### src/rtl/if_fetch_queue.sv
`default_nettype none
// ============================================================================
// Module   : if_fetch_queue
// Brief    : Instruction-fetch stage for the 5-stage MIPS64 pipeline. Owns the
//            fetch PC, issues single-outstanding word fetches to a
//            variable-latency instruction memory, buffers the returned words
//            in a small FIFO and presents the head entry to ID. Redirects
//            flush the queue and discard any in-flight fetch.
// Revision : 1.0 - initial release
// ============================================================================

package if_fetch_queue_pkg;
    typedef struct packed {
        logic [31:0] inst;
        logic [63:0] pc4;
        logic [63:0] pc;
    } IF_regs_t;
endpackage

module if_fetch_queue
    import if_fetch_queue_pkg::*;
#(
    parameter logic [63:0] RESET_PC = 64'h0,
    parameter int          DEPTH    = 2
) (
    input  logic        clock,
    input  logic        reset,
    output logic        imem_req,
    output logic [63:0] imem_addr,
    input  logic        imem_valid,
    input  logic [31:0] imem_rdata,
    input  logic        redirect,
    input  logic [63:0] redirect_pc,
    input  logic        stall,
    output logic        if_valid,
    output IF_regs_t    IF_regs
);

    localparam int                 c_ptr_w = $clog2(DEPTH);
    localparam int                 c_cnt_w = $clog2(DEPTH + 1);
    localparam logic [c_cnt_w:0]   c_depth = (c_cnt_w + 1)'(DEPTH);

    // IDLE: nothing outstanding; BUSY: response will be kept;
    // DROP: response will be thrown away (a redirect overtook it).
    typedef enum logic [1:0] {
        ST_IDLE = 2'd0,
        ST_BUSY = 2'd1,
        ST_DROP = 2'd2
    } state_t;

    state_t               r_state;
    logic [63:0]          r_fetch_pc;
    logic [c_cnt_w-1:0]   r_count;
    logic [c_ptr_w-1:0]   r_rd_ptr;
    logic [c_ptr_w-1:0]   r_wr_ptr;
    logic [31:0]          r_inst_mem [DEPTH];
    logic [63:0]          r_pc_mem   [DEPTH];

    logic                 w_push;
    logic                 w_pop;
    logic [c_cnt_w:0]     w_level;
    logic                 w_space;
    logic [63:0]          w_pc_plus4;
    logic                 w_unused_ok;

    // The low bits of a redirect target are architecturally ignored.
    assign w_unused_ok = ^redirect_pc[1:0];

    assign w_pc_plus4 = r_fetch_pc + 64'd4;
    assign if_valid   = !reset && (r_count != '0);
    assign w_push     = (r_state == ST_BUSY) && imem_valid && !redirect;
    assign w_pop      = if_valid && !stall && !redirect;

    // Occupancy after this cycle; a new fetch only goes out if it will have a slot.
    assign w_level = {1'b0, r_count}
                   + {{c_cnt_w{1'b0}}, w_push}
                   - {{c_cnt_w{1'b0}}, w_pop};
    assign w_space = (w_level < c_depth);

    assign imem_req  = !reset && !redirect && w_space
                     && ((r_state == ST_IDLE) || w_push);
    // On a back-to-back issue the PC register has not yet advanced.
    assign imem_addr = w_push ? w_pc_plus4 : r_fetch_pc;

    // Fetch FSM, fetch PC and queue pointers; reset beats redirect beats push/pop.
    always_ff @(posedge clock) begin
        if (reset) begin
            r_state    <= ST_IDLE;
            r_fetch_pc <= RESET_PC;
            r_count    <= '0;
            r_rd_ptr   <= '0;
            r_wr_ptr   <= '0;
        end else if (redirect) begin
            r_fetch_pc <= {redirect_pc[63:2], 2'b00};
            r_count    <= '0;
            r_rd_ptr   <= '0;
            r_wr_ptr   <= '0;
            // A fetch still in flight must be drained before restarting.
            if ((r_state != ST_IDLE) && !imem_valid) begin
                r_state <= ST_DROP;
            end else begin
                r_state <= ST_IDLE;
            end
        end else begin
            r_count <= w_level[c_cnt_w-1:0];
            if (w_push) begin
                r_fetch_pc <= w_pc_plus4;
                r_wr_ptr   <= r_wr_ptr + c_ptr_w'(1);
            end
            if (w_pop) begin
                r_rd_ptr <= r_rd_ptr + c_ptr_w'(1);
            end
            case (r_state)
                ST_IDLE: if (imem_req)   r_state <= ST_BUSY;
                ST_BUSY: if (w_push)     r_state <= imem_req ? ST_BUSY : ST_IDLE;
                ST_DROP: if (imem_valid) r_state <= ST_IDLE;
                default:                 r_state <= ST_IDLE;
            endcase
        end
    end

    // Queue storage; contents are only meaningful below the count, so no reset.
    always_ff @(posedge clock) begin
        if (w_push && !reset) begin
            r_inst_mem[r_wr_ptr] <= imem_rdata;
            r_pc_mem[r_wr_ptr]   <= r_fetch_pc;
        end
    end

    // Head entry to ID, or an all-zero NOP bubble when nothing is queued.
    always_comb begin
        IF_regs = '0;
        if (if_valid) begin
            IF_regs.inst = r_inst_mem[r_rd_ptr];
            IF_regs.pc   = r_pc_mem[r_rd_ptr];
            IF_regs.pc4  = r_pc_mem[r_rd_ptr] + 64'd4;
        end
    end

endmodule

`default_nettype wire

### config.mk
export PLATFORM = ihp-sg13g2
export DESIGN_NAME = if_fetch_queue
export DESIGN_NICKNAME = d
export VERILOG_FILES = /design/src/rtl/if_fetch_queue.sv
export SDC_FILE = /design/constraint.sdc
export NUM_CORES = 1
export LEC_CHECK = 0
export ABC_AREA = 1
export BUFFER_PORTS_ARGS = -buffer_cell sg13g2_buf_2
export CAP_MARGIN = 10
export CORE_ASPECT_RATIO = 1.4
export CORE_MARGIN = 20
export CORE_UTILIZATION = 40
export CTS_CLUSTER_SIZE = 8
export DETAILED_ROUTE_END_ITERATION = 12
export PLACE_DENSITY = 0.74
export SLEW_MARGIN = 20
export SYNTH_ARGS = -nofsm -noshare
export SYNTH_HDL_FRONTEND = slang
export SYNTH_SLANG_ARGS = --single-unit
### constraint.sdc
create_clock -name clock -period 5.1 [get_ports clock]
set_input_delay 1.53 -clock clock [delete_from_list [all_inputs] [get_ports clock]]
set_output_delay 1.53 -clock clock [all_outputs]
set_load 0.1 [all_outputs]
==> results of run 1 <==
==> report_power, final <==
part | switching [mW] | internal, mW | total, mW
Clock | 0.659 | 1.42 | 2.09
Sequential | 0.0553 | 2.92 | 2.98
Combinational | 0.382 | 0.240 | 0.622
==> critical path, stage by stage <==
cell     delay (ns)
buf_16         0.05
nand2_2        0.05
inv_2          0.04
nand3_1        0.07
buf_4          0.09
nor3_2         0.11
nand4_1        0.11
buf_2          0.11
nor3_2         0.14
nand4_1        0.15
buf_4          0.12
nor3_2         0.12
nand4_1        0.13
buf_4          0.12
nor3_2         0.14
buf_8          0.12
buf_8          0.06
nand4_1        0.09
buf_4          0.12
buf_8          0.08
nor2_2         0.08
nand3_1        0.08
nand2_1        0.06
nand2_2        0.09
buf_16         0.11
==> flip-flops by register name, summed over array words and instances (netlist names), named ones only <==
signal,count
r_fetch_pc,62
r_inst_mem,64
r_wr_ptr,1
r_rd_ptr,1
r_pc_mem,124
r_state,2
r_count,2
==> cell usage in the layout, fill, tap and decap left out, drive strengths merged <==
cell and n:
o21ai 324, buf 722, mux2 3, nor2 181, inv 234, tielo 6
nand3b 2, nor2b 20, xnor2 53, a21oi 106, and3 2, nand2b 116
or2 3, xor2 1, a21o 3, nand2 334, nor4 14, nand4 24
nor3 61, dfrbpq 257, nand3 27, tiehi 257, and2 18
==> layer usage <==
metal	global-route usage	routed length (um)	vias up	part of all wire
Metal1	-	-	7735	-
Metal2	0.271	38900	7029	0.56
Metal3	0.134	26100	605	0.37
Metal4	0.00984	4980	8	0.071
Metal5	0	36	-	0.00051
==> final timing paths <==
kind	to	slack [ns]
max reg2reg	r_fetch_pc[49]	0.85
min	r_pc_mem[1][5]	0.29
min reg2reg	r_pc_mem[1][5]	0.29
max	imem_addr[63]	-0.42
==> stage by stage <==
step / area (um^2) / utilization
finish: 38500 / 0.598
floorplan: 28100 / -
global placement: 34600 / 0.538
detailed placement: 34600 / 0.538
CTS: 38000 / 0.590
global route: 38500 / 0.598
==> final cells by class <==
type                       instances  area [um^2]  area share
multi-input combinational       1292        11500       0.300
tie                              263         1910      0.0496
clock buffer                      50         2270      0.0589
inverter                         233         1330      0.0346
sequential                       257        12600       0.327
clock inverter                     1         5.44    0.000141
timing repair buffer             672         8850       0.230
==> logic make-up after synthesis <==
group | share of synthesized area
XOR/XNOR | 0.0300
multiplexers | 0.00208
buffers and inverters | 0.0819
flip-flops | 0.482
AO/OA/AOI/OAI | 0.151
other | 0.000555
AND/OR/NAND/NOR | 0.253
==> what timing repair did <==
action,CTS,global route
pin swaps,22,49
gates resized for setup,38,52
setup buffers,122,54
setup endpoints to repair,40,69
==> flow_metrics.env, run 1 <==
export IMPL_cts_path_max_buffers=3
export IMPL_status="complete, but fails checks"
export IMPL_ys_flop_type="dfrbpq_1"
export IMPL_taps=0
export IMPL_crit_fanout=3
export IMPL_grt_max_degree=9
export IMPL_clock_sinks=257
export IMPL_cts_root_buf="buf_16"
export IMPL_hold_slack_ns=0.285
export IMPL_yosysWarningCount=1
export IMPL_netlist_area_um2=26100
export IMPL_finalSetupViolCount=33
export IMPL_die_h_um=342
export IMPL_final_layout_size_suffix_gt1_frac=0.192
export IMPL_routed_wl_um=70000
export IMPL_power_mw=5.69
export IMPL_worst_pin_slew_ns=0.568
export IMPL_grt_pass1_vias=14641
export IMPL_grt_usage=0.0999
export IMPL_r2r_start="r_state[0]"
export IMPL_fp_coreArea_um2=64400
export IMPL_post_place_cells=2576
export IMPL_drtIter0Drc=1005
export IMPL_nFillCells=3359
export IMPL_grt_overflow=0
export IMPL_drt_pass1_iterations=5
export IMPL_ir_drop_uv=9730
export IMPL_hp_class="reg -> reg"
export IMPL_worstRegToRegCells=48
export IMPL_setup_tns_ns=-7.60
export IMPL_required_ns=3.57
export IMPL_dieArea_um2=87700
export IMPL_drv_cap=0
export IMPL_power_density_nw_per_um2=148
export IMPL_drtAntennaViolNets=0
export IMPL_diodes=0
export IMPL_gp_congestion=0.553
export IMPL_yosysSeqAreaShare=0.482
export IMPL_startpoint_type="input port"
export IMPL_fin_nets=2862
export IMPL_port_buffers=318
export IMPL_grt_setup_unrepaired="true"
export IMPL_viasPerCell=5.56
export IMPL_clk_latency_ns=0.26
export IMPL_vias=15377
export IMPL_synthTopCellsByCount="o21ai_1, nand2_1, dfrbpq_1"
export IMPL_cellLeakagePower_nw=1940
export IMPL_finalNonFillerCells=2768
export IMPL_antenna_found_initial=0
export IMPL_io_pins=327
export IMPL_drv_fanout=0
export IMPL_htreeDepth=3
export IMPL_drc=0
export IMPL_synth_area_leaders="dfrbpq_1, o21ai_1, nand2_1"
export IMPL_cp_end_kind="output port"
export IMPL_finalMaxSlewViolations=0
export IMPL_synthCells=1892
export IMPL_ys_seq_elements=257
export IMPL_min_from="r_pc_mem[1][5]"
export IMPL_cts_tree="done"
export IMPL_grt_pass1_wl_um=102000
export IMPL_worst_slack_ns=-0.421
export IMPL_rows=79
export IMPL_preCtsSetupSlack_ns=-0.288
export IMPL_violations="setup timing"
export IMPL_die_w_um=256
export IMPL_layout_min_cycle_time_ns=5.52
export IMPL_dp_hpwl_um=54400
export IMPL_fin_crit_sh=1.08
export IMPL_clock_skew_final_ns=0.00517
export IMPL_critPathArrivalTime_ns=3.99
export IMPL_initial_core_util=0.406
export IMPL_synth_cell_type_count=32
export IMPL_synth_area_per_cell_um2=13.8
export IMPL_area_growth_pct=47.3
export IMPL_relSlewSlack=0.773
export IMPL_yosysMostFrequentCell="o21ai_1"
export IMPL_wl_per_cell_um=25.3
export IMPL_numCtsBuffers=42
export IMPL_cts_hold_fix_buffers=0
export IMPL_critical_path_class="in -> out"
export IMPL_synth_largest_area_cell="dfrbpq_1"
export IMPL_path_clk_slew_ns=0.02
export IMPL_setup_worst_path_start="imem_valid"
export IMPL_hold_path_depth=2
export IMPL_hold_violations=0
export IMPL_synth_top_area_frac=0.482
export IMPL_fmax_mhz=181
No activity file was read; power rests on OpenSTA's default activity.
==> run 2: changes to the inputs <==
--- a/config.mk
+++ b/config.mk
@@ -13,7 +13,6 @@
 export CORE_UTILIZATION = 40
 export CTS_CLUSTER_SIZE = 8
 export DETAILED_ROUTE_END_ITERATION = 12
-export PLACE_DENSITY = 0.74
 export SLEW_MARGIN = 20
 export SYNTH_ARGS = -nofsm -noshare
 export SYNTH_HDL_FRONTEND = slang
==> flow_metrics.env, run 2 (same netlist as run 1, synthesis figures left out) <==
export IMPL_path_clk_slew_ns=0.02
export IMPL_crit_buf_inv=11
export IMPL_violations="setup timing"
export IMPL_cellLeakagePower_nw=1930
export IMPL_startpoint_type="input port"
export IMPL_antenna_found_initial=0
export IMPL_cp_depth=23
export IMPL_power_density_nw_per_um2=150
export IMPL_drc=0
export IMPL_grt_setup_unrepaired="true"
export IMPL_setup_tns_ns=-5.92
export IMPL_worst_slack_ns=-0.399
export IMPL_cp_common_cell="nor3_2"
export IMPL_grt_pass1_wl_um=98800
export IMPL_largest_reg_flops=124
export IMPL_cp_cell_sequence="buf_16 > nand2_2 > inv_2 > nand3_1 > nor3_2 > nand4_1 > buf_2 > nor3_2 > nand4_1 > buf_4 > nor3_2 > nand4_1 > buf_4 > nor3_2 > buf_8 > buf_8 > nand4_1 > buf_4 > buf_1 > nor3_2 > xnor2_1 > buf_2 > buf_16"
export IMPL_finalSetupViolCount=31
export IMPL_die_h_um=342
export IMPL_worst_pin_slew_ns=0.409
export IMPL_largest_register="r_pc_mem"
export IMPL_cts_path_max_buffers=3
export IMPL_hold_path_depth=2
export IMPL_layout_min_cycle_time_ns=5.50
export IMPL_drtIter0Drc=813
export IMPL_numCtsBuffers=42
export IMPL_final_layout_size_suffix_gt1_frac=0.195
export IMPL_routed_wl_um=67100
export IMPL_finalMaxSlewViolations=0
export IMPL_grt_pass1_vias=14127
export IMPL_vias=14753
export IMPL_r2r_start="r_state[0]"
export IMPL_hold_violations=0
export IMPL_critical_path_class="in -> out"
export IMPL_crit_fanout=3
export IMPL_critPathArrivalTime_ns=3.97
export IMPL_ir_drop_uv=11100
export IMPL_cpPeakStageDelay_ns=0.15
export IMPL_reg_top3="r_pc_mem (124), r_inst_mem (64), r_fetch_pc (62)"
export IMPL_relSlewSlack=0.837
export IMPL_viasPerCell=5.40
export IMPL_worstRegToRegCells=48
export IMPL_grt_max_degree=9
export IMPL_drv_fanout=0
export IMPL_drtAntennaViolNets=0
export IMPL_taps=0
export IMPL_htreeDepth=3
export IMPL_drv_cap=0
export IMPL_diodes=0
export IMPL_gp_congestion=0.569
export IMPL_dieArea_um2=87700
export IMPL_cp_end_kind="output port"
export IMPL_clk_latency_ns=0.27
export IMPL_grt_usage=0.0971
export IMPL_fin_crit_sh=1.08
export IMPL_layout_commonest_cell="o21ai_1"
export IMPL_mostFrequentLayoutCells="o21ai_1, nand2_1, buf_2, dfrbpq_1, tiehi"
export IMPL_placed_area_um2=34200
export IMPL_cts_root_buf="buf_16"
export IMPL_cts_hold_fix_buffers=0
export IMPL_setup_worst_path_start="imem_valid"
export IMPL_dp_hpwl_um=53900
export IMPL_clock_skew_final_ns=0.00478
export IMPL_fmax_mhz=182
export IMPL_min_from="r_pc_mem[1][60]"
export IMPL_rows=79
export IMPL_drt_pass1_iterations=5
export IMPL_hp_class="reg -> reg"
export IMPL_initial_core_util=0.406
export IMPL_cp_top_family="simple AND/OR/NAND/NOR gates"
export IMPL_die_w_um=256
export IMPL_io_pins=327
export IMPL_status="complete, but fails checks"
export IMPL_layout_cell_area_non_filler_um2=37700
export IMPL_cts_tree="done"
export IMPL_fp_coreArea_um2=64400
export IMPL_grt_overflow=0
export IMPL_port_buffers=318
export IMPL_clock_sinks=257
export IMPL_cp_slowest_cell="nor3_2"
export IMPL_wl_per_cell_um=24.5
export IMPL_area_growth_pct=44.4
export IMPL_required_ns=3.57
export IMPL_fin_nets=2828
[run 2: layer usage]
metal	track usage	vias to the layer above	part of all wire	wire, um
Metal5	0	-	0	0
Metal4	0.00292	0	0.044	2950
Metal3	0.140	390	0.40	26500
Metal2	0.259	6694	0.56	37600
Metal1	-	7669	-	-
[run 2: worst register-to-register path: cells and delay by family, from the launching register on]
family                    cells  stage delay [ns]
AOI/OAI and AO/OA             1             0.04
xor gates and xnor gates      1             0.15
buffers and inverters        34             2.41
DFF                           1             0.23
and+or+nand+nor              12             1.30
[run 2: path summary, 6_finish.rpt]
check,endpoint,slack (ns)
max,imem_addr[59],-0.40
min,r_pc_mem[1][60],0.28
max reg2reg,r_fetch_pc[49],0.84
min reg2reg,r_pc_mem[1][60],0.28
[run 2: final cells by class]
| class | instances | area (um^2) |
|---|---|---|
| Clock buffer | 50 | 2270 |
| Clock inverter | 1 | 5.44 |
| Fill cell | 3539 | 26600 |
| Inverter | 233 | 1340 |
| Multi-Input combinational cell | 1292 | 11500 |
| Sequential cell | 257 | 12600 |
| Tie cell | 263 | 1910 |
| Timing Repair Buffer | 638 | 8090 |
[run 2: timing repair]
item	4_1_cts	5_1_grt
setup buffers	74	47
endpoints found under the setup margin	28	60
pin swaps	13	40
gates cloned	0	0
gates resized for setup	24	61
hold endpoints to repair	0	0
[run 2: per-stage QoR]
stage / std cells / setup WS, ns / utilization / power (mW) / hold WS (ns)
floorplan: 2153 / -0.456 / - / 3.33 / 0.266
global placement: 2580 / -0.214 / 0.532 / 3.57 / 0.275
detailed placement: 2580 / -0.259 / 0.532 / 3.58 / 0.279
CTS: 2703 / -0.233 / 0.578 / 5.67 / 0.287
global route: 2734 / -0.611 / 0.586 / 5.82 / 0.298
finish: 2734 / -0.399 / 0.586 / 5.66 / 0.283
[run 2: power breakdown]
part           internal, mW  switching [mW]
sequential             2.92          0.0536
combinational         0.236           0.375
clock                  1.42           0.648
total                  4.58            1.08
==> run 3: changes to the inputs <==
--- a/config.mk
+++ b/config.mk
@@ -13,6 +13,7 @@
 export CORE_UTILIZATION = 40
 export CTS_CLUSTER_SIZE = 8
 export DETAILED_ROUTE_END_ITERATION = 12
+export SETUP_SLACK_MARGIN = 0.4
 export SLEW_MARGIN = 20
 export SYNTH_ARGS = -nofsm -noshare
 export SYNTH_HDL_FRONTEND = slang
==> flow_metrics.env, run 3 (same netlist as run 1, synthesis figures left out) <==
export IMPL_io_pins=327
export IMPL_r2r_slack_ns=0.56
export IMPL_grt_max_degree=9
export IMPL_grt_overflow=0
export IMPL_relSlewSlack=0.836
export IMPL_antenna_found_initial=0
export IMPL_grt_setup_unrepaired="true"
export IMPL_cp_endpoint="r_fetch_pc[34]"
export IMPL_setup_tns_ns=-10.55
export IMPL_fin_nets=2972
export IMPL_mostFrequentLayoutCells="buf_1, o21ai_1, buf_2, nand2_1, tiehi"
export IMPL_layout_cell_area_non_filler_um2=39300
export IMPL_crit_fanout=3
export IMPL_power_mw=5.70
export IMPL_ir_drop_uv=3740
export IMPL_cts_tree="done"
export IMPL_layout_min_cycle_time_ns=5.62
export IMPL_routed_wl_um=70300
export IMPL_cts_root_buf="buf_16"
export IMPL_rows=79
export IMPL_startpoint_type="input port"
export IMPL_fp_coreArea_um2=64400
export IMPL_drtIter0Drc=942
export IMPL_drc=0
export IMPL_final_layout_size_suffix_gt1_frac=0.222
export IMPL_clock_skew_final_ns=0.00390
export IMPL_finalSetupViolCount=42
export IMPL_required_ns=5.24
export IMPL_area_growth_pct=50.4
export IMPL_r2r_start="r_state[0]"
export IMPL_critical_path_class="in -> reg"
export IMPL_grt_usage=0.100
export IMPL_drv_cap=0
export IMPL_cp_end_kind="flip-flop"
export IMPL_worst_pin_slew_ns=0.410
export IMPL_die_w_um=256
export IMPL_metal4_length_um=3750
export IMPL_numCtsBuffers=42
export IMPL_die_h_um=342
export IMPL_viasPerCell=5.34
export IMPL_violations="setup timing"
export IMPL_cts_path_max_buffers=3
export IMPL_clk_latency_ns=0.26
export IMPL_worstRegToRegCells=51
export IMPL_cp_depth=51
export IMPL_clock_sinks=257
export IMPL_wl_metal2_um=39100
export IMPL_vias=15374
export IMPL_cellLeakagePower_nw=1870
export IMPL_htreeDepth=3
export IMPL_finalNonFillerCells=2878
export IMPL_hold_violations=0
export IMPL_placed_area_um2=34300
export IMPL_path_clk_slew_ns=0.02
export IMPL_post_place_cells=2587
export IMPL_cp_top_family="buffers and inverters"
export IMPL_drv_fanout=0
export IMPL_reg_top3="r_pc_mem (124), r_inst_mem (64), r_fetch_pc (62)"
export IMPL_largest_register="r_pc_mem"
export IMPL_diodes=0
export IMPL_hp_class="reg -> reg"
export IMPL_fmax_mhz=178
export IMPL_fin_util=0.610
export IMPL_layout_commonest_cell="buf_1"
export IMPL_drtAntennaViolNets=0
export IMPL_finalMaxSlewViolations=0
export IMPL_largest_reg_flops=124
export IMPL_status="complete, but fails checks"
export IMPL_crit_buf_inv=36
export IMPL_worst_slack_ns=-0.518
export IMPL_taps=0
export IMPL_cts_hold_fix_buffers=0
export IMPL_nFillCells=3400
export IMPL_port_buffers=318
export IMPL_dp_hpwl_um=54500
export IMPL_cpPeakStageDelay_ns=0.17
export IMPL_critPathArrivalTime_ns=5.76
export IMPL_fin_crit_sh=1.10
export IMPL_wl_metal3_um=27400
export IMPL_setup_worst_path_start="redirect"
export IMPL_grt_pass1_vias=14759
export IMPL_grt_pass1_wl_um=102000
export IMPL_gp_congestion=0.550
export IMPL_initial_core_util=0.406
export IMPL_cp_slowest_cell="nand4_1"
export IMPL_r2r_end="r_fetch_pc[34]"
export IMPL_wl_per_cell_um=24.4
export IMPL_drt_pass1_iterations=5
export IMPL_power_density_nw_per_um2=145
export IMPL_dieArea_um2=87700
-- run 3: metrics by stage --
stage,setup slack (ns),hold WS [ns]
after floorplan,-0.456,0.266
after global placement,-0.284,0.276
after detailed placement,-0.263,0.280
after CTS,-0.217,0.287
after global routing,-0.796,0.294
final,-0.518,0.283
-- run 3: cell type report --
| class | instances | area [um^2] | share of cell area |
|---|---|---|---|
| Timing Repair Buffer | 782 | 9250 | 0.235 |
| Tie cell | 263 | 1910 | 0.0486 |
| Sequential cell | 257 | 12600 | 0.320 |
| Inverter | 233 | 1400 | 0.0356 |
| Multi-Input combinational cell | 1292 | 11900 | 0.302 |
| Clock buffer | 50 | 2270 | 0.0577 |
| Clock inverter | 1 | 5.44 | 0.000139 |
-- run 3: worst min-delay path by stage --
stage,start,end,slack [ns],depth (start not counted)
after CTS,r_pc_mem[1][19],r_pc_mem[1][19],0.29,2
after detailed placement,r_pc_mem[1][46],r_pc_mem[1][46],0.28,2
after global placement,r_pc_mem[1][4],r_pc_mem[1][4],0.28,2
final,r_pc_mem[1][46],r_pc_mem[1][46],0.28,2
after floorplan,r_pc_mem[1][10],r_pc_mem[1][10],0.27,2
after global routing,r_pc_mem[1][19],r_pc_mem[1][19],0.29,2
-- run 3: per-layer routing --
| metal | share of wire | GRT usage |
|---|---|---|
| Metal3 | 0.39 | 0.143 |
| Metal5 | 0.00061 | 0 |
| Metal2 | 0.56 | 0.267 |
| Metal4 | 0.053 | 0.00588 |
-- run 3: what timing repair did --
item                       in CTS  in global routing
hold endpoints to repair        0                  0
pin swaps                      55                 62
setup buffers                 144                 96
setup endpoints to repair      76                 76
resized for setup              69                 97
-- run 3: worst min-delay path, cell delays in order, from the launching register on --
cell      delay [ns]
dfrbpq_1        0.17
nand2_1         0.04
o21ai_1         0.04
-- run 3: report_power, final --
group	internal, mW	switching [mW]	total [mW]
Clock	1.42	0.649	2.07
Combinational	0.255	0.391	0.646
Sequential	2.92	0.0535	2.98
Total	4.60	1.09	5.70
